The PDK used here is ASAP7 with modified .lib files: the timing, capacitance and power values were changed, while the .lef, .gds and wire RC files are unchanged. All results below are for the modified .lib, and differ from what the original PDK gives.

==> src/rtl/vault_pkg.sv <==
// Shared encodings for the puzzle vault: FSM state codes and time-lock status codes.
// Latency: n/a (types, constants and pure functions only).
// Backpressure: n/a.
package vault_pkg;

  // The stage output carries these codes directly, so the values are fixed.
  typedef enum logic [2:0] {
    ST_IDLE    = 3'd0,
    ST_SWITCH  = 3'd1,
    ST_DIR     = 3'd2,
    ST_PLATE   = 3'd3,
    ST_DONE    = 3'd4,
    ST_LOCKOUT = 3'd5,
    ST_ALARM   = 3'd6
  } vault_state_t;

  localparam logic [1:0] TL_NORMAL  = 2'b00;
  localparam logic [1:0] TL_LOCKOUT = 2'b01;
  localparam logic [1:0] TL_ALARM   = 2'b10;
  localparam logic [1:0] TL_DONE    = 2'b11;

  function automatic logic [1:0] tl_code(input vault_state_t s);
    case (s)
      ST_LOCKOUT: tl_code = TL_LOCKOUT;
      ST_ALARM:   tl_code = TL_ALARM;
      ST_DONE:    tl_code = TL_DONE;
      default:    tl_code = TL_NORMAL;
    endcase
  endfunction

  // States in which the player is expected to act and the inactivity timer runs.
  function automatic logic is_wait_state(input vault_state_t s);
    is_wait_state = (s == ST_SWITCH) || (s == ST_DIR) || (s == ST_PLATE);
  endfunction

endpackage

==> src/rtl/plate_seq_matcher.sv <==
// Tracks progress through the pressure-plate sequence with hold-tolerant entry detection.
// Latency: entry/match/last flags are combinational on the current plate; progress updates next edge.
// Backpressure: none; every enabled cycle is evaluated, repeated equal values are ignored.
//
// Ports:
//   i_clk, i_rst_n : clock, async active-low reset
//   i_clr          : drop all progress (index, last value, first-entry flag)
//   i_en           : plate-stage enable qualified by the FSM being in PLATE
//   i_plate        : current plate value
//   o_entry        : this cycle is a new entry
//   o_match        : current plate equals the expected sequence element
//   o_last         : expected element is the final one of the sequence
module plate_seq_matcher
  import vault_pkg::*;
#(
  parameter int                           PLATE_W   = 8,
  parameter int                           SEQ_LEN   = 3,
  parameter logic [SEQ_LEN*PLATE_W-1:0]   PLATE_SEQ = {8'hF0, 8'hCC, 8'hAA}
) (
  input  logic               i_clk,
  input  logic               i_rst_n,
  input  logic               i_clr,
  input  logic               i_en,
  input  logic [PLATE_W-1:0] i_plate,
  output logic               o_entry,
  output logic               o_match,
  output logic               o_last
);

  localparam int IDX_W = (SEQ_LEN > 1) ? $clog2(SEQ_LEN) : 1;

  logic [IDX_W-1:0]   r_idx;
  logic [PLATE_W-1:0] r_last_val;
  logic               r_have;
  logic [PLATE_W-1:0] w_exp;

  // Element 0 sits in the LSBs of PLATE_SEQ.
  always_comb begin
    w_exp = '0;
    for (int k = 0; k < SEQ_LEN; k++) begin
      if (r_idx == IDX_W'(k)) begin
        w_exp = PLATE_SEQ[k*PLATE_W +: PLATE_W];
      end
    end
  end

  // A held plate produces one entry: only the first enabled cycle or a changed value counts.
  assign o_entry = i_en && (!r_have || (i_plate != r_last_val));
  assign o_match = (i_plate == w_exp);
  assign o_last  = (r_idx == IDX_W'(SEQ_LEN - 1));

  always_ff @(posedge i_clk or negedge i_rst_n) begin
    if (!i_rst_n) begin
      r_idx      <= '0;
      r_last_val <= '0;
      r_have     <= 1'b0;
    end else if (i_clr) begin
      r_idx      <= '0;
      r_last_val <= '0;
      r_have     <= 1'b0;
    end else if (o_entry) begin
      r_last_val <= i_plate;
      r_have     <= 1'b1;
      if (o_match && !o_last) begin
        r_idx <= r_idx + IDX_W'(1);
      end
    end
  end

endmodule

==> src/rtl/puzzle_vault_ctrl.sv <==
// Puzzle vault FSM: switch, direction and plate stages with inactivity timeout, lockout and alarm.
// Latency: every output is registered; a qualifying input is reflected one clock later.
// Backpressure: none; strobes for stages other than the current one are simply ignored.
//
// Ports:
//   clk, reset     : clock, async active-low reset
//   code_in        : start strobe (IDLE only)
//   check2/switch_in, valid3/dir_in, check4/plate_in : stage strobes and their data
//   stage          : current state code
//   all_done/vault : level, puzzle solved
//   escape         : one-cycle pulse on first DONE cycle
//   alarm          : sticky alarm level
//   time_lock_out  : 00 normal, 01 lockout, 10 alarm, 11 done
//   fail_cnt       : failures since reset or solve
module puzzle_vault_ctrl
  import vault_pkg::*;
#(
  parameter int                         SW_W           = 4,
  parameter int                         PLATE_W        = 8,
  parameter int                         SEQ_LEN        = 3,
  parameter int                         MAX_FAILS      = 3,
  parameter int                         LOCK_CYCLES    = 16,
  parameter int                         TIMEOUT_CYCLES = 64,
  parameter logic [SW_W-1:0]            SW_KEY         = 4'b1010,
  parameter logic [2:0]                 DIR_KEY        = 3'b010,
  parameter logic [SEQ_LEN*PLATE_W-1:0] PLATE_SEQ      = {8'hF0, 8'hCC, 8'hAA}
) (
  input  logic                           clk,
  input  logic                           reset,
  input  logic                           code_in,
  input  logic                           check2,
  input  logic [SW_W-1:0]                switch_in,
  input  logic                           valid3,
  input  logic [2:0]                     dir_in,
  input  logic                           check4,
  input  logic [PLATE_W-1:0]             plate_in,
  output logic [2:0]                     stage,
  output logic                           all_done,
  output logic                           vault,
  output logic                           escape,
  output logic                           alarm,
  output logic [1:0]                     time_lock_out,
  output logic [$clog2(MAX_FAILS+1)-1:0] fail_cnt
);

  localparam int FC_W = $clog2(MAX_FAILS + 1);
  localparam int IT_W = $clog2(TIMEOUT_CYCLES);
  localparam int LT_W = (LOCK_CYCLES > 1) ? $clog2(LOCK_CYCLES) : 1;

  vault_state_t    r_state;
  vault_state_t    w_next;
  logic [IT_W-1:0] r_idle_tmr;
  logic [LT_W-1:0] r_lock_tmr;
  logic [FC_W-1:0] r_fail_cnt;
  logic [FC_W-1:0] w_fail_inc;
  logic            r_done;
  logic            r_escape;
  logic            r_alarm;
  logic [1:0]      r_tlo;
  logic            w_fail;
  logic            w_timeout;
  logic            w_entry;
  logic            w_match;
  logic            w_last;
  logic            w_plate_en;
  logic            w_plate_clr;

  assign w_timeout   = (r_idle_tmr == IT_W'(TIMEOUT_CYCLES - 1));
  assign w_fail_inc  = r_fail_cnt + FC_W'(1);
  assign w_plate_en  = check4 && (r_state == ST_PLATE);
  // Progress is dropped as soon as a failure happens and whenever we are outside PLATE.
  assign w_plate_clr = (r_state != ST_PLATE) || w_fail;

  plate_seq_matcher #(
    .PLATE_W   (PLATE_W),
    .SEQ_LEN   (SEQ_LEN),
    .PLATE_SEQ (PLATE_SEQ)
  ) u_matcher (
    .i_clk   (clk),
    .i_rst_n (reset),
    .i_clr   (w_plate_clr),
    .i_en    (w_plate_en),
    .i_plate (plate_in),
    .o_entry (w_entry),
    .o_match (w_match),
    .o_last  (w_last)
  );

  always_ff @(posedge clk or negedge reset) begin
    if (!reset) begin
      r_state <= ST_IDLE;
    end else begin
      r_state <= w_next;
    end
  end

  // A strobe in its own stage always wins over a timeout in the same cycle.
  always_comb begin
    w_next = r_state;
    w_fail = 1'b0;
    case (r_state)
      ST_IDLE: begin
        if (code_in) w_next = ST_SWITCH;
      end
      ST_SWITCH: begin
        if (check2) begin
          if (switch_in == SW_KEY) w_next = ST_DIR;
          else                     w_fail = 1'b1;
        end else if (w_timeout) begin
          w_fail = 1'b1;
        end
      end
      ST_DIR: begin
        if (valid3) begin
          if (dir_in == DIR_KEY) w_next = ST_PLATE;
          else                   w_fail = 1'b1;
        end else if (w_timeout) begin
          w_fail = 1'b1;
        end
      end
      ST_PLATE: begin
        if (w_entry) begin
          if (!w_match)    w_fail = 1'b1;
          else if (w_last) w_next = ST_DONE;
        end else if (w_timeout) begin
          w_fail = 1'b1;
        end
      end
      ST_LOCKOUT: begin
        if (r_lock_tmr == LT_W'(LOCK_CYCLES - 1)) w_next = ST_IDLE;
      end
      default: begin
        // DONE and ALARM hold until reset.
        w_next = r_state;
      end
    endcase
    if (w_fail) begin
      w_next = (w_fail_inc == FC_W'(MAX_FAILS)) ? ST_ALARM : ST_LOCKOUT;
    end
  end

  // Timers and failure bookkeeping.
  always_ff @(posedge clk or negedge reset) begin
    if (!reset) begin
      r_idle_tmr <= '0;
      r_lock_tmr <= '0;
      r_fail_cnt <= '0;
    end else begin
      if ((w_next != r_state) || w_entry) begin
        r_idle_tmr <= '0;
      end else if (is_wait_state(r_state)) begin
        r_idle_tmr <= r_idle_tmr + IT_W'(1);
      end else begin
        r_idle_tmr <= '0;
      end

      if ((r_state == ST_LOCKOUT) && (w_next == ST_LOCKOUT)) begin
        r_lock_tmr <= r_lock_tmr + LT_W'(1);
      end else begin
        r_lock_tmr <= '0;
      end

      if (w_fail) begin
        r_fail_cnt <= w_fail_inc;
      end else if ((w_next == ST_DONE) && (r_state != ST_DONE)) begin
        r_fail_cnt <= '0;
      end
    end
  end

  // Status outputs are registered from the next state so they line up with stage.
  always_ff @(posedge clk or negedge reset) begin
    if (!reset) begin
      r_done   <= 1'b0;
      r_escape <= 1'b0;
      r_alarm  <= 1'b0;
      r_tlo    <= TL_NORMAL;
    end else begin
      r_done   <= (w_next == ST_DONE);
      r_escape <= (w_next == ST_DONE) && (r_state != ST_DONE);
      r_alarm  <= (w_next == ST_ALARM);
      r_tlo    <= tl_code(w_next);
    end
  end

  assign stage         = r_state;
  assign all_done      = r_done;
  assign vault         = r_done;
  assign escape        = r_escape;
  assign alarm         = r_alarm;
  assign time_lock_out = r_tlo;
  assign fail_cnt      = r_fail_cnt;

endmodule

==> config.mk <==
export PLATFORM = asap7
export DESIGN_NAME = puzzle_vault_ctrl
export DESIGN_NICKNAME = d
export VERILOG_FILES = /design/src/rtl/vault_pkg.sv /design/src/rtl/plate_seq_matcher.sv /design/src/rtl/puzzle_vault_ctrl.sv
export SDC_FILE = /design/constraint.sdc
export NUM_CORES = 1
export LEC_CHECK = 0
export BUFFER_PORTS_ARGS = -buffer_cell BUFx2_ASAP7_75t_R
export CAP_MARGIN = 20
export CORE_MARGIN = 3
export CORE_UTILIZATION = 25
export CORNER = WC
export DETAILED_ROUTE_END_ITERATION = 8
export PLACE_DENSITY = 0.46
export SYNTH_ARGS = -nofsm -noshare
export SYNTH_HDL_FRONTEND = slang
export SYNTH_HIERARCHICAL = 1
export SYNTH_MINIMUM_KEEP_SIZE = 0
export SYNTH_SLANG_ARGS = --single-unit
export WC_NLDM_LIB_FILES = /design/modified/asap7sc7p5t_AO_RVT_SS_nldm_211120.lib /design/modified/asap7sc7p5t_INVBUF_RVT_SS_nldm_220122.lib /design/modified/asap7sc7p5t_OA_RVT_SS_nldm_211120.lib /design/modified/asap7sc7p5t_SIMPLE_RVT_SS_nldm_211120.lib /design/modified/asap7sc7p5t_SEQ_RVT_SS_nldm_220123.lib
==> constraint.sdc <==
# times in ps, capacitances in fF
create_clock -name clk -period 1170 [get_ports clk]
set_clock_uncertainty 20 [all_clocks]
set_input_delay 234 -clock clk [delete_from_list [all_inputs] [get_ports clk]]
set_output_delay 234 -clock clk [all_outputs]
set_load 0.5 [all_outputs]
==> asap7_excerpts/config.mk <==
# Some lines of asap7/config.mk
# The design's config.mk overrides what is set with ?=.
export DONT_USE_CELLS          = *x1p*_ASAP7* *xp*_ASAP7*
export DONT_USE_CELLS          += SDF* ICG*
export MIN_ROUTING_LAYER       ?= M2
export MIN_CLK_ROUTING_LAYER   ?= M4
export MAX_ROUTING_LAYER       ?= M7
==> asap7_excerpts/tech.lef <==
# Some lines of asap7/lef/asap7_tech_1x_201209.lef
LAYER M1
  TYPE ROUTING ;
  DIRECTION VERTICAL ;
  PITCH 0.036 ;
  WIDTH 0.018 ;
END M1
LAYER M2
  TYPE ROUTING ;
  DIRECTION HORIZONTAL ;
  WIDTH 0.018 ;
  PITCH 0.045 0.036 ;
END M2
LAYER M3
  TYPE ROUTING ;
  DIRECTION VERTICAL ;
  PITCH 0.036 ;
  WIDTH 0.018 ;
END M3
LAYER M4
  TYPE ROUTING ;
  DIRECTION HORIZONTAL ;
  PITCH 0.048 ;
  WIDTH 0.024 ;
END M4
LAYER M5
  TYPE ROUTING ;
  DIRECTION VERTICAL ;
  PITCH 0.048 ;
  WIDTH 0.024 ;
END M5
LAYER M6
  TYPE ROUTING ;
  DIRECTION HORIZONTAL ;
  PITCH 0.064 ;
  WIDTH 0.032 ;
END M6
LAYER M7
  TYPE ROUTING ;
  DIRECTION VERTICAL ;
  PITCH 0.064 ;
  WIDTH 0.032 ;
  TYPE ROUTING ;
  DIRECTION VERTICAL ;
END M7
# Some lines of asap7/lef/asap7sc7p5t_28_R_1x_220121a.lef
SITE asap7sc7p5t
  CLASS CORE ;
  SIZE 0.054 BY 0.270 ;
END asap7sc7p5t
==> asap7_excerpts/setRC.tcl <==
# Some lines of asap7/setRC.tcl
# kohm/um and fF/um, for estimates until the routed wires are extracted.
set_layer_rc -layer M2 -resistance 4.62311E-02 -capacitance 1.84542E-01
set_layer_rc -layer M3 -resistance 3.63251E-02 -capacitance 1.53955E-01
set_layer_rc -layer M4 -resistance 2.03083E-02 -capacitance 1.89434E-01
set_layer_rc -layer M5 -resistance 1.93005E-02 -capacitance 1.71593E-01
set_layer_rc -layer M6 -resistance 1.18619E-02 -capacitance 1.76146E-01
set_layer_rc -layer M7 -resistance 1.25311E-02 -capacitance 1.47030E-01
set_wire_rc -signal -resistance 3.23151E-02 -capacitance 1.73323E-01
set_wire_rc -clock -resistance 5.13971E-02 -capacitance 1.44549E-01
==> asap7_excerpts/modified/cells.lib <==
/* Modified .lib (not the original ASAP7 values) */
/* An excerpt, not the whole library; the values are the modified ones that the flow read. Cells:
   for some kinds of gate, the type with the most instances after synthesis of the first run. It
   also covers part of the worst setup path after synthesis of the first run. Delay tables are given
   for some arcs of that path, cut to the rows and columns near its slews and loads. Where several
   tables fit an arc's edges, the slowest sets its delay; tables that set no delay on this path are
   left out. The other tables are samples, cut to their first index points. Units and nominal
   conditions, the same in each file, are given once. Everything else is left out. */
/* /design/modified/asap7sc7p5t_AO_RVT_SS_nldm_211120.lib (modified) */
library (asap7sc7p5t_AO_RVT_SS_nldm_211120) {
  delay_model : table_lookup;
  capacitive_load_unit (1,ff);
  leakage_power_unit : "1pW";
  time_unit : "1ps";
  voltage_unit : "1V";
  nom_voltage : 0.63;
  lu_table_template (delay_template_7x7_x1) {
    variable_1 : input_net_transition;
    variable_2 : total_output_net_capacitance;
  }
  cell (AO21x1_ASAP7_75t_R) {
    area : 0.08748;
    leakage_power () {
      value : 1005.21;
    }
    pin (Y) {
      direction : output;
      function : "(A1 * A2) + (B)";
      timing () {
        related_pin : "A1";
        timing_sense : positive_unate;
        timing_type : combinational;
        cell_rise (delay_template_7x7_x1) {
          index_1 ("5, 10");
          index_2 ("0.72, 1.44");
          values ( \
            "23.5492, 28.5603", \
            "24.7543, 29.7684" \
          );
        }
      }
    }
    pin (A1) {
      direction : input;
      capacitance : 0.493926;
      rise_capacitance : 0.493926;
      fall_capacitance : 0.486778;
    }
    pin (A2) {
      direction : input;
      capacitance : 0.507122;
      rise_capacitance : 0.506893;
      fall_capacitance : 0.507122;
    }
    pin (B) {
      direction : input;
      capacitance : 0.507975;
      rise_capacitance : 0.504327;
      fall_capacitance : 0.507975;
    }
  }
}
/* /design/modified/asap7sc7p5t_INVBUF_RVT_SS_nldm_220122.lib (modified) */
library (asap7sc7p5t_INVBUF_RVT_SS_nldm_211120) {
  lu_table_template (delay_template_7x7_x1) {
    variable_1 : input_net_transition;
    variable_2 : total_output_net_capacitance;
  }
  cell (BUFx3_ASAP7_75t_R) {
    area : 0.08748;
    leakage_power () {
      value : 2913.72;
    }
    pin (Y) {
      direction : output;
      function : "A";
      timing () {
        related_pin : "A";
        timing_sense : positive_unate;
        timing_type : combinational;
        cell_rise (delay_template_7x7_x1) {
          index_1 ("20, 40, 80");
          index_2 ("1.44, 2.88, 5.76");
          values ( \
            "27.1431, 30.8771, 37.5719", \
            "33.8486, 37.6256, 44.2903", \
            "43.5504, 47.4832, 54.324" \
          );
        }
      }
    }
    pin (A) {
      direction : input;
      capacitance : 0.758142;
      rise_capacitance : 0.758076;
      fall_capacitance : 0.758142;
    }
  }
  cell (INVx1_ASAP7_75t_R) {
    area : 0.04374;
    leakage_power () {
      value : 784.945;
    }
    pin (Y) {
      direction : output;
      function : "!A";
      timing () {
        related_pin : "A";
        timing_sense : negative_unate;
        timing_type : combinational;
        cell_rise (delay_template_7x7_x1) {
          index_1 ("20, 40, 80");
          index_2 ("1.44, 2.88, 5.76, 11.52");
          values ( \
            "28.8415, 42.2145, 68.6929, 121.659", \
            "38.6297, 53.1444, 79.6994, 132.505", \
            "51.8422, 71.8906, 101.575, 154.545" \
          );
        }
      }
    }
    pin (A) {
      direction : input;
      capacitance : 0.549828;
      rise_capacitance : 0.549828;
      fall_capacitance : 0.549206;
    }
  }
}
/* /design/modified/asap7sc7p5t_OA_RVT_SS_nldm_211120.lib (modified) */
library (asap7sc7p5t_OA_RVT_SS_nldm_211120) {
  lu_table_template (delay_template_7x7_x1) {
    variable_1 : input_net_transition;
    variable_2 : total_output_net_capacitance;
  }
  power_lut_template (power_template_7x7_x1) {
    variable_1 : input_transition_time;
    variable_2 : total_output_net_capacitance;
  }
  cell (OA211x2_ASAP7_75t_R) {
    area : 0.11664;
    leakage_power () {
      value : 2042.7;
    }
    pin (Y) {
      direction : output;
      function : "(A1 * B * C) + (A2 * B * C)";
      internal_power () {
        related_pin : "C";
        when : "(!A1 * A2 * B)";
        rise_power (power_template_7x7_x1) {
          index_1 ("5, 10, 20");
          index_2 ("1.44, 2.88");
          values ( \
            "0.184581, 0.189418", \
            "0.183713, 0.188564", \
            "0.182185, 0.187421" \
          );
        }
      }
    }
    pin (A1) {
      direction : input;
      capacitance : 0.429892;
      rise_capacitance : 0.427551;
      fall_capacitance : 0.429892;
    }
    pin (A2) {
      direction : input;
      capacitance : 0.457333;
      rise_capacitance : 0.457333;
      fall_capacitance : 0.456905;
    }
    pin (B) {
      direction : input;
      capacitance : 0.346695;
      rise_capacitance : 0.346695;
      fall_capacitance : 0.341938;
    }
    pin (C) {
      direction : input;
      capacitance : 0.356398;
      rise_capacitance : 0.356398;
      fall_capacitance : 0.349856;
    }
  }
  cell (OA33x2_ASAP7_75t_R) {
    area : 0.1458;
    pin (Y) {
      direction : output;
      function : "(A1 * B1) + (A1 * B2) + (A1 * B3) + (A2 * B1) + (A2 * B2) + (A2 * B3) + (A3 * B1) + (A3 * B2) + (A3 * B3)";
      timing () {
        related_pin : "B1";
        timing_sense : positive_unate;
        timing_type : combinational;
        when : "(A1 * !A2 * !A3 * !B2 * !B3)";
        cell_rise (delay_template_7x7_x1) {
          index_1 ("10, 20");
          index_2 ("1.44, 2.88");
          values ( \
            "44.338, 51.5145", \
            "48.1482, 55.3103" \
          );
        }
      }
    }
    pin (A1) {
      direction : input;
      capacitance : 0.451697;
      rise_capacitance : 0.451696;
      fall_capacitance : 0.451697;
    }
    pin (A2) {
      direction : input;
      capacitance : 0.424919;
      rise_capacitance : 0.424919;
      fall_capacitance : 0.42364;
    }
    pin (A3) {
      direction : input;
      capacitance : 0.48355;
      rise_capacitance : 0.48355;
      fall_capacitance : 0.476771;
    }
    pin (B1) {
      direction : input;
      capacitance : 0.481967;
      rise_capacitance : 0.477816;
      fall_capacitance : 0.481967;
    }
    pin (B2) {
      direction : input;
      capacitance : 0.463227;
      rise_capacitance : 0.459872;
      fall_capacitance : 0.463227;
    }
    pin (B3) {
      direction : input;
      capacitance : 0.516115;
      rise_capacitance : 0.516115;
      fall_capacitance : 0.515796;
    }
  }
}
/* /design/modified/asap7sc7p5t_SIMPLE_RVT_SS_nldm_211120.lib (modified) */
library (asap7sc7p5t_SIMPLE_RVT_SS_nldm_211120) {
  lu_table_template (delay_template_7x7_x1) {
    variable_1 : input_net_transition;
    variable_2 : total_output_net_capacitance;
  }
  power_lut_template (power_template_7x7_x1) {
    variable_1 : input_transition_time;
    variable_2 : total_output_net_capacitance;
  }
  cell (AND3x1_ASAP7_75t_R) {
    area : 0.08748;
    leakage_power () {
      value : 1402.25;
    }
    pin (Y) {
      direction : output;
      function : "(A * B * C)";
      timing () {
        related_pin : "A";
        timing_sense : positive_unate;
        timing_type : combinational;
        cell_rise (delay_template_7x7_x1) {
          index_1 ("5, 10, 20");
          index_2 ("0.72, 1.44, 2.88");
          values ( \
            "39.1592, 46.2829, 58.6413", \
            "40.6374, 47.719, 60.1128", \
            "44.0256, 51.1281, 63.5131" \
          );
        }
      }
    }
    pin (A) {
      direction : input;
      capacitance : 0.526721;
      rise_capacitance : 0.525164;
      fall_capacitance : 0.526721;
    }
    pin (B) {
      direction : input;
      capacitance : 0.490688;
      rise_capacitance : 0.490688;
      fall_capacitance : 0.481905;
    }
    pin (C) {
      direction : input;
      capacitance : 0.489929;
      rise_capacitance : 0.489929;
      fall_capacitance : 0.479449;
    }
  }
  cell (NAND2x1_ASAP7_75t_R) {
    area : 0.08748;
    leakage_power () {
      value : 1121.89;
    }
    pin (Y) {
      direction : output;
      function : "(!A) + (!B)";
      timing () {
        related_pin : "B";
        timing_sense : negative_unate;
        timing_type : combinational;
        cell_fall (delay_template_7x7_x1) {
          index_1 ("10, 20, 40");
          index_2 ("1.44, 2.88, 5.76");
          values ( \
            "15.1681, 22.0957, 35.8909", \
            "18.8801, 25.8032, 39.5962", \
            "24.6998, 33.3451, 47.4496" \
          );
        }
      }
    }
    pin (A) {
      direction : input;
      capacitance : 0.869405;
      rise_capacitance : 0.869405;
      fall_capacitance : 0.838875;
    }
    pin (B) {
      direction : input;
      capacitance : 0.868977;
      rise_capacitance : 0.868891;
      fall_capacitance : 0.868977;
    }
  }
  cell (NOR2x1_ASAP7_75t_R) {
    area : 0.08748;
    leakage_power () {
      value : 1257.85;
    }
    pin (Y) {
      direction : output;
      function : "(!A * !B)";
      timing () {
        related_pin : "B";
        timing_sense : negative_unate;
        timing_type : combinational;
        cell_rise (delay_template_7x7_x1) {
          index_1 ("20, 40");
          index_2 ("0.72, 1.44");
          values ( \
            "17.8349, 22.9469", \
            "22.1327, 29.0109" \
          );
        }
      }
    }
    pin (A) {
      direction : input;
      capacitance : 1.00602;
      rise_capacitance : 0.977008;
      fall_capacitance : 1.00602;
    }
    pin (B) {
      direction : input;
      capacitance : 1.02255;
      rise_capacitance : 1.02255;
      fall_capacitance : 1.02071;
    }
  }
  cell (OR3x1_ASAP7_75t_R) {
    area : 0.08748;
    leakage_power () {
      value : 1634.37;
    }
    pin (Y) {
      direction : output;
      function : "(A) + (B) + (C)";
    }
    pin (A) {
      direction : input;
      capacitance : 0.604097;
      rise_capacitance : 0.604097;
      fall_capacitance : 0.603283;
    }
    pin (B) {
      direction : input;
      capacitance : 0.561993;
      rise_capacitance : 0.55474;
      fall_capacitance : 0.561993;
    }
    pin (C) {
      direction : input;
      capacitance : 0.562566;
      rise_capacitance : 0.552739;
      fall_capacitance : 0.562566;
    }
  }
  cell (OR4x1_ASAP7_75t_R) {
    area : 0.10206;
    pin (Y) {
      direction : output;
      function : "(A) + (B) + (C) + (D)";
      timing () {
        related_pin : "D";
        timing_sense : positive_unate;
        timing_type : combinational;
        cell_fall (delay_template_7x7_x1) {
          index_1 ("10, 20, 40");
          index_2 ("0.72, 1.44, 2.88");
          values ( \
            "64.8593, 71.9262, 83.2362", \
            "66.8696, 73.9456, 85.2522", \
            "70.4388, 77.5232, 88.8208" \
          );
        }
      }
    }
    pin (A) {
      direction : input;
      capacitance : 0.609387;
      rise_capacitance : 0.609387;
      fall_capacitance : 0.606287;
    }
    pin (B) {
      direction : input;
      capacitance : 0.560868;
      rise_capacitance : 0.553829;
      fall_capacitance : 0.560868;
    }
    pin (C) {
      direction : input;
      capacitance : 0.556438;
      rise_capacitance : 0.547742;
      fall_capacitance : 0.556438;
    }
    pin (D) {
      direction : input;
      capacitance : 0.577441;
      rise_capacitance : 0.56682;
      fall_capacitance : 0.577441;
    }
  }
  cell (TIEHIx1_ASAP7_75t_R) {
    area : 0.04374;
    leakage_power () {
      value : 1.15109;
    }
    pin (H) {
      direction : output;
      function : "1";
    }
  }
  cell (XNOR2x2_ASAP7_75t_R) {
    area : 0.16038;
    leakage_power () {
      value : 2886.36;
    }
    pin (Y) {
      direction : output;
      function : "(A * B) + (!A * !B)";
      timing () {
        related_pin : "B";
        timing_sense : negative_unate;
        timing_type : combinational;
        when : "!A";
        cell_fall (delay_template_7x7_x1) {
          index_1 ("5, 10, 20");
          index_2 ("1.44, 2.88, 5.76");
          values ( \
            "46.6901, 51.7927, 60.0355", \
            "48.1679, 53.2725, 61.4904", \
            "50.9159, 56.01, 64.2403" \
          );
        }
      }
      internal_power () {
        related_pin : "B";
        when : "!A";
        rise_power (power_template_7x7_x1) {
          index_1 ("5, 10");
          index_2 ("1.44, 2.88");
          values ( \
            "0.368156, 0.373408", \
            "0.364787, 0.369929" \
          );
        }
      }
    }
    pin (A) {
      direction : input;
      capacitance : 0.938279;
      rise_capacitance : 0.937432;
      fall_capacitance : 0.938279;
    }
    pin (B) {
      direction : input;
      capacitance : 0.893143;
      rise_capacitance : 0.893143;
      fall_capacitance : 0.804594;
    }
  }
}
/* /design/modified/asap7sc7p5t_SEQ_RVT_SS_nldm_220123.lib (modified) */
library (asap7sc7p5t_SEQ_RVT_SS_nldm_220123) {
  lu_table_template (delay_template_7x7) {
    variable_1 : input_net_transition;
    variable_2 : total_output_net_capacitance;
  }
  power_lut_template (passive_power_template_7x1) {
    variable_1 : input_transition_time;
  }
  cell (DFFASRHQNx1_ASAP7_75t_R) {
    area : 0.37908;
    leakage_power () {
      value : 3844.21;
    }
    pin (QN) {
      direction : output;
      function : "IQN";
      timing () {
        related_pin : "CLK";
        timing_sense : non_unate;
        timing_type : rising_edge;
        cell_rise (delay_template_7x7) {
          index_1 ("5, 10, 20");
          index_2 ("0.72, 1.44");
          values ( \
            "98.7885, 109.44", \
            "101.202, 111.872", \
            "106.073, 116.753" \
          );
        }
      }
    }
    pin (CLK) {
      direction : input;
      capacitance : 0.577196;
      rise_capacitance : 0.577196;
      fall_capacitance : 0.576417;
      internal_power () {
        when : "(!D * !RESETN * !SETN * !QN)";
        rise_power (passive_power_template_7x1) {
          index_1 ("5, 10");
          values ( \
            "0.307789, 0.305509" \
          );
        }
      }
    }
    pin (D) {
      direction : input;
      capacitance : 0.701989;
      rise_capacitance : 0.701989;
      fall_capacitance : 0.693852;
    }
    pin (RESETN) {
      direction : input;
      capacitance : 0.936353;
      rise_capacitance : 0.936353;
      fall_capacitance : 0.932418;
    }
    pin (SETN) {
      direction : input;
      capacitance : 1.36513;
      rise_capacitance : 1.36513;
      fall_capacitance : 1.36445;
    }
    ff (IQN,IQNN) {
      clear : "!SETN";
      clocked_on : "CLK";
      next_state : "!D";
      preset : "!RESETN";
    }
  }
}
# results with the modified .lib
* Use of the excerpt's cells after synthesis of the first run
** Cells by type
- DFFASRHQNx1 :: number 31, total area 11.751 um^2
- INVx1 :: number 28, total area 1.225 um^2
- NAND2x1 :: number 15, total area 1.312 um^2
- AND3x1 :: number 13, total area 1.137 um^2
- OA211x2 :: number 12, total area 1.400 um^2
- XNOR2x2 :: number 11, total area 1.764 um^2
- BUFx3 :: number 9, total area 0.787 um^2
- OR3x1 :: number 9, total area 0.787 um^2
- AO21x1 :: number 8, total area 0.700 um^2
- NOR2x1 :: number 8, total area 0.700 um^2
- OR4x1 :: number 5, total area 0.510 um^2
- TIEHIx1 :: number 2, total area 0.087 um^2
- OA33x2 :: number 1, total area 0.146 um^2
- other types (23) :: number 75, total area 8.325 um^2
- total :: number 227, total area 30.633 um^2

* Cell delays on the worst setup path before layout of the first run
OpenSTA, ideal clock, no wires.
** Start of the path
- Path kind :: input port to flip-flop
- Arrival at the input port :: 234.0 ps
** Arcs
- XNOR2x2 :: timing arc B->Y, transitions rise->fall, slew at the input 0.0 ps, fanout 1, load 0.58 fF, cell delay 42.2 ps, output arrival 276.2 ps
- OR4x1 :: timing arc D->Y, transitions fall->fall, slew at the input 14.1 ps, fanout 1, load 0.58 fF, cell delay 64.3 ps, output arrival 340.4 ps
- OR4x1 :: timing arc D->Y, transitions fall->fall, slew at the input 23.4 ps, fanout 1, load 0.87 fF, cell delay 68.9 ps, output arrival 409.4 ps
- NAND2x1 :: timing arc B->Y, transitions fall->rise, slew at the input 27.7 ps, fanout 2, load 2.50 fF, cell delay 35.0 ps, output arrival 444.4 ps
- INVx2 :: timing arc A->Y, transitions rise->fall, slew at the input 50.5 ps, fanout 4, load 2.04 fF, cell delay 30.7 ps, output arrival 475.1 ps
- INVx1 :: timing arc A->Y, transitions fall->rise, slew at the input 31.7 ps, fanout 6, load 3.52 fF, cell delay 54.5 ps, output arrival 529.6 ps
- OA21x2 :: timing arc B->Y, transitions rise->rise, slew at the input 80.7 ps, fanout 1, load 0.48 fF, cell delay 52.1 ps, output arrival 581.7 ps
- OA33x2 :: timing arc B1->Y, transitions rise->rise, slew at the input 18.7 ps, fanout 4, load 2.73 fF, cell delay 54.1 ps, output arrival 635.8 ps
- NAND2x1 :: timing arc B->Y, transitions rise->fall, slew at the input 34.4 ps, fanout 5, load 2.91 fF, cell delay 31.4 ps, output arrival 667.1 ps
- NOR2x1 :: timing arc B->Y, transitions fall->rise, slew at the input 38.9 ps, fanout 1, load 0.55 fF, cell delay 20.3 ps, output arrival 687.4 ps
- INVx1 :: timing arc A->Y, transitions rise->fall, slew at the input 25.7 ps, fanout 5, load 3.45 fF, cell delay 42.0 ps, output arrival 729.5 ps
- INVx1 :: timing arc A->Y, transitions fall->rise, slew at the input 55.6 ps, fanout 8, load 2.85 fF, cell delay 60.1 ps, output arrival 789.6 ps
- OA211x2 :: timing arc C->Y, transitions rise->rise, slew at the input 76.4 ps, fanout 1, load 0.76 fF, cell delay 58.3 ps, output arrival 847.9 ps
- BUFx3 :: timing arc A->Y, transitions rise->rise, slew at the input 22.1 ps, fanout 1, load 0.70 fF, cell delay 25.9 ps, output arrival 873.8 ps
** End of the path
- Arrival time :: 873.8 ps
- Data required time :: 1106.5 ps
- Path slack :: 232.7 ps

# results with the modified .lib
==> results of run 1 <==
-- sequential cells by signal, indices dropped and copies added, names as in the netlist --
| name | count |
|---|---|
| u_matcher/r_last_val | 8 |
| all_done | 1 |
| fail_cnt | 2 |
| time_lock_out | 2 |
| alarm | 1 |
| r_lock_tmr | 4 |
| u_matcher/r_idx | 2 |
| escape | 1 |
| u_matcher/r_have | 1 |
| r_idle_tmr | 6 |
| stage | 3 |
-- cell usage in the layout, fill, tap and decap left out, types with 3 or more instances in the layout --
master and instances:
NOR2x1 8, XNOR2x2 11, OR2x2 5, OR3x1 9, OR4x1 5, OA21x2 12
AND3x1 13, AOI21x1 5, OA211x2 12, DFFASRHQNx1 31, AND5x1 3, OR5x1 4
AND2x2 10, AND4x2 3, INVx2 3, OAI21x1 7, BUFx4 5, BUFx2 33
INVx1 28, TIEHIx1 31, AO21x1 8, NAND2x1 15
-- synthesized netlist by cell type (all sizes together) --
library cell | count | share of area (%)
OA33 | 1 | 0.48
INV | 32 | 4.9
NOR3 | 2 | 1.0
OR4 | 5 | 1.7
OR3 | 9 | 2.6
AOI22 | 1 | 0.48
AO31 | 1 | 0.76
XNOR2 | 11 | 5.8
OA211 | 12 | 4.6
AND5 | 3 | 1.1
AO221 | 1 | 0.48
OR2 | 5 | 1.4
BUF | 17 | 5.5
AND3 | 13 | 3.7
OAI21 | 7 | 2.7
NAND2 | 16 | 4.8
AOI21 | 5 | 1.9
OA21 | 12 | 4.0
AO21 | 8 | 2.3
AO32 | 2 | 0.76
OR5 | 4 | 1.5
NOR2 | 8 | 2.3
DFFASRHQN | 31 | 38
AND4 | 5 | 1.8
AOI211 | 1 | 0.57
AND2 | 11 | 3.3
XOR2 | 2 | 1.0
TIEHI | 2 | 0.29
-- power groups by stage --
stage | sequential, uW | clock [uW] | combinational (uW)
detailed placement | 41.3 | 0 | 45.1
finish | 40.5 | 19.7 | 44.6
global placement | 41.4 | 0 | 45.3
floorplan | 38.9 | 0 | 38.5
global route | 41.1 | 20.9 | 47.5
CTS | 40.5 | 20.1 | 45.3
-- critical path: stages --
cell,delay [ps]
BUFx2,30
XNOR2x2,51
OR4x1,67
OR4x1,70
NAND2x1,30
INVx2,30
INVx1,60
OA21x2,55
OA33x2,56
NAND2x1,35
NOR2x1,22
INVx1,47
INVx1,81
OA211x2,64
-- area by class of cell --
class	instances	area, um2	area share, %
multi-input combinational	145	15.6	43.7
tie	31	1.36	3.79
inverter	32	1.49	4.16
tap	80	2.33	6.53
sequential	31	11.8	32.9
clock buffer	6	0.627	1.75
timing repair buffer	33	2.41	6.73
clock inverter	2	0.160	0.449
-- cells by family (layout without fill, tap and decap cells) --
kind of cell / count (synthesis) / after routing / share of synthesized area (%)
AO/OA/AOI/OAI: 51 / 51 / 18.9
XOR/XNOR: 13 / 13 / 6.81
buffers and inverters: 49 / 73 / 10.3
flip-flops: 31 / 31 / 38.4
other: 2 / 31 / 0.286
AND/OR/NAND/NOR: 81 / 81 / 25.3
-- per-layer routing --
layer  vias to the layer above  track usage [%]
M4                          22             1.27
M6                           0                0
M5                           0             1.47
M7                           -                0
M3                         105             5.12
M1                         842                -
M2                        1215             6.17
-- final timing paths --
path                                    start                      end  cells after the start
setup reg to reg           u_matcher/r_idx[0]  u_matcher/r_last_val[2]                     11
setup / recovery                  plate_in[4]  u_matcher/r_last_val[1]                     14
min in group asynchronous               reset  u_matcher/r_last_val[7]                      1
max in group asynchronous               reset            r_idle_tmr[4]                      2
hold reg to reg              u_matcher/r_have         u_matcher/r_have                      1
hold / removal               u_matcher/r_have         u_matcher/r_have                      1
-- per-stage QoR --
step | total power [uW] | worst slack (ps) | std cells
floorplan | 77.3 | 233 | 256
global placement | 86.6 | 171 | 352
detailed placement | 86.4 | 160 | 352
CTS | 106 | 256 | 360
global route | 110 | 225 | 360
finish | 105 | 260 | 360
==> reports/results.txt, run 1 <==
M4 WL: 70 um
Max FO, Critical Path: 8
Synth Cell Area: 30.6 um2
internal reg-to-reg setup slack: 265 ps
Top Layer Used: M5
CTS tree: built
CTS hold repair buffers: 0
crit path capture type: register
Setup TNS Final: 0 ps
WL M2: 269 um
max-cap check violation count: 0
routed vias/inst: 6.07
core box area: 119 um2
highest clock rate: 1100 MHz
RSZ-0062 raised after global routing: no
Placer Congestion: 0.509
M3 WL: 298 um
Static Leak: 0.345 uW
DR pass1 iterations: 4
placed instance area: 35.0 um2
Worst Hold Class: register to register
drt drc: 0
Post-Syn Instances: 227
fin crit period: 910 ps
fillcell total: 580
post-synth cell types: 36
clk root buf: BUFx4
Crit Path Category: input pin to register
DR iter-0 viols: 62
All-Layer GR Usage: 2.85%
Worst Path Required: 1195 ps
sequential share of power: 38.7%
number of global-route vias before repair: 1,987
Routed WL: 687 um
# IOs: 32
CTS buffer count: 5
FP Rows: 40
DR vias: 2,184
Synth Register Bits: 31
pwr dens: 2930 nW/um2
starting density of the core: 25.7%
period utilization: 77.8%
Setup Fix Bufs, Post-CTS: 0
internal power: 67.4 uW
die area: 291 um2
fin area: 35.8 um2
Final ANT Viol Nets: 0
final hold viol count: 0
first-pass GRT wire length: 1.04 mm
DP HPWL: 555 um
Comb pwr share: 42.6%
final core utilization: 30.0%
Area growth syn-to-layout: 16.7%
Reg clk slew, reported paths: 35 ps
relative slew slack: 41.3%
crit start category: input pin
Sw Ratio: 35.3%
DIE HEIGHT: 17.1 um
cts repair resizes: 0
per-cell routed wire length: 1.91 um
worst skew pair latency: 84 ps
share of cells above drive strength 1: 37.1%
antenna fix cells: 0
clock sink count: 31
synthesized area per cell: 0.135 um2
htree depth: 2
VDD IR max: 1.05 mV
clk buf depth: 2
Slew @ Worst Pin: 188 ps
Pins Over Slew Limit: 0
register area share after synthesis: 38.4%
warning count from the yosys run: 33
nets@finish: 300
Clock power frac: 18.8%
Arr. time, crit path: 936 ps
Overflow after GRT: 0
die width: 17.1 um
final hold slack: 91.8 ps
largest net degree at the start of global routing: 22
NetSw: 36.9 uW
port buffer count: 31
endpoints failing setup: 0
outcome: complete, no violations
No activity file was read; power rests on OpenSTA's default activity.
==> run 2: changes to the inputs <==
--- a/config.mk
+++ b/config.mk
@@ -5,6 +5,7 @@
 export SDC_FILE = /design/constraint.sdc
 export NUM_CORES = 1
 export LEC_CHECK = 0
+export ABC_AREA = 1
 export BUFFER_PORTS_ARGS = -buffer_cell BUFx2_ASAP7_75t_R
 export CAP_MARGIN = 20
 export CORE_MARGIN = 3
==> constraint.sdc (replaced) <==
# times in ps, capacitances in fF
create_clock -name clk -period 895 [get_ports clk]
set_clock_uncertainty 20 [all_clocks]
set_input_delay 179 -clock clk [delete_from_list [all_inputs] [get_ports clk]]
set_output_delay 179 -clock clk [all_outputs]
set_load 0.5 [all_outputs]
# results with the modified .lib
==> reports/results.txt, run 2 <==
outcome: complete, no violations
Setup Fix Bufs, Post-CTS: 0
clk root buf: BUFx4
DR pass1 iterations: 2
Overflow after GRT: 0
crit path capture type: register
Synth area leader: DFFASRHQNx1
Max FO, Critical Path: 11
final hold viol count: 0
dpl cells: 382
Final ANT Viol Nets: 0
post-synthesis compound-gate area fraction: 18.3%
Setup TNS Final: 0 ps
reg2reg start: u_matcher/r_idx[0]
largest family of logic cells by synthesized area: simple AND/OR/NAND/NOR gates
most flop-heavy register: u_matcher/r_last_val
fin area: 40.9 um2
warning count from the yosys run: 33
Tot Pwr: 77.9 uW
Clock power frac: 32.9%
share of cells above drive strength 1: 35.9%
DR vias: 2,094
clock sink count: 31
fillcell total: 657
antenna fix cells: 0
DR iter-0 viols: 32
Worst Hold Class: input pin to asynchronous set/reset pin
sequential share of power: 40.7%
max-cap check violation count: 0
Top FF cell, synth: DFFASRHQNx1
Simple-Gate Fraction of Synth Area: 30.2%
Pins Over Slew Limit: 0
die width: 17.9 um
post-synth cell types: 33
M4 WL: 66 um
placed instance area: 40.2 um2
clk buf depth: 2
M3 WL: 288 um
period utilization: 91.9%
Post-Layout Cell Count: 390
commonest cells in the synthesized netlist: 34 x INVx1, 31 x DFFASRHQNx1, 24 x NOR2x1, 21 x NAND2x1
Slew @ Worst Pin: 224 ps
Static Leak: 0.378 uW
most frequent cells in the layout: 36 x BUFx2, 34 x INVx1, 31 x DFFASRHQNx1, 31 x TIEHIx1, 24 x NOR2x1
Area growth syn-to-layout: 16.1%
synthesized area per cell: 0.147 um2
endpoints failing setup: 0
pwr dens: 1900 nW/um2
CTS buffer count: 5
most common cell after layout, fill and taps aside: BUFx2
die area: 320 um2
Top Layer Used: M5
largest registers: u_matcher/r_last_val x8, r_idle_tmr x6, r_lock_tmr x4
Routed WL: 676 um
Comb pwr share: 26.4%
CP startpoint: u_matcher/r_idx[0]
core box area: 137 um2
top cells by area, synth: DFFASRHQNx1 33%, NOR2x1 6.0%, NAND2x1 5.2%
nets@finish: 324
Synth Cell Area: 35.3 um2
first-pass GRT wire length: 1.10 mm
# IOs: 32
xor/xnor share of the synthesized area: 6.82%
internal power: 50.1 uW
port buffer count: 31
NetSw: 27.5 uW
register area share after synthesis: 33.3%
VDD IR max: 0.551 mV
DP HPWL: 563 um
Synth Register Bits: 31
Reg clk slew, reported paths: 36 ps
largest net degree at the start of global routing: 25
number of global-route vias before repair: 2,056
CTS hold repair buffers: 0
Post-Syn Instances: 240
htree depth: 2
RSZ-0062 raised after global routing: no
Placer Congestion: 0.498
routed vias/inst: 5.37
Arr. time, crit path: 850 ps
Worst Path Required: 923 ps
Crit Path Category: register to register
share of the synthesized area in the top cell type: 33.3%
WL M2: 300 um
highest clock rate: 1220 MHz
CTS tree: built
FP Rows: 43
crit start category: register
cts repair resizes: 0
Adder-Cell Fraction of Synth Area: 0%
top-count cell post-synth: INVx1
DIE HEIGHT: 17.9 um
Sw Ratio: 35.2%
worst skew pair latency: 84 ps
asr flop ratio synth: 100%
starting density of the core: 25.7%
relative slew slack: 30.0%
internal reg-to-reg setup slack: 73 ps
fin crit period: 822 ps
All-Layer GR Usage: 2.69%
max reg flops: 8
per-cell routed wire length: 1.73 um
drt drc: 0
[run 2: final cells by class]
type	instances	area, um2	area share [%]
well taps	86	2.51	6.13
flip-flops and latches	31	11.8	28.7
multi-input cells	154	19.5	47.6
tie cells	31	1.36	3.31
clock buffers	6	0.627	1.53
clock inverters	2	0.160	0.392
inverters	44	2.41	5.88
repair buffers	36	2.62	6.41
[run 2: critical path, cell delays in order, from the launching register on]
cell and delay (ps):
DFFASRHQNx1 210, NAND2x1 65, OAI21x1 32, AOI21x1 31, NAND2x2 27, NOR2x2 22
AND2x2 49, NOR2x2 29, NAND2x2 33, NAND2x1 28, NOR2x2 34, NAND2x1 42
AOI211x1 97, NAND3x1 32, NAND2x1 32
[run 2: cell families (layout without fill, tap and decap cells)]
logic type / count (synthesis) / in the layout
AND/OR/NAND/NOR: 92 / 92
AO/OA/AOI/OAI: 47 / 47
flip-flops: 31 / 31
buffers and inverters: 53 / 88
other: 2 / 31
XOR/XNOR: 15 / 15
[run 2: through the flow]
step | util, % | hold WS (ps) | setup WS (ps)
4_1_cts | 29.8 | 56.0 | 61.9
2_1_floorplan | - | 109 | 157
3_3_place_gp | 29.2 | 114 | 58.9
6_report | 29.8 | 56.9 | 72.5
5_1_grt | 29.8 | 51.6 | 28.8
3_5_place_dp | 29.2 | 115 | 47.2
[run 2: final timing paths]
kind                                      endpoint  cells after the start
min in group clk           u_matcher/r_last_val[0]                      2
max reg2reg                     u_matcher/r_idx[1]                     14
min reg2reg                          r_lock_tmr[2]                      2
max                             u_matcher/r_idx[1]                     14
max in group asynchronous            r_idle_tmr[2]                      2
min                        u_matcher/r_last_val[5]                      1
[run 2: power groups by stage]
stage,clock network (uW),registers [uW],logic [uW]
floorplan,0,32.7,16.8
global placement,0,32.6,21.0
detailed placement,0,32.6,20.9
CTS,26.5,31.7,21.0
global route,27.8,31.8,22.0
finish,25.7,31.7,20.6
[run 2: routing by layer]
layer	vias up	track usage, %
M7	-	0
M6	0	0
M5	0	0.773
M4	13	1.52
M3	61	4.55
M2	1170	6.37
M1	850	-
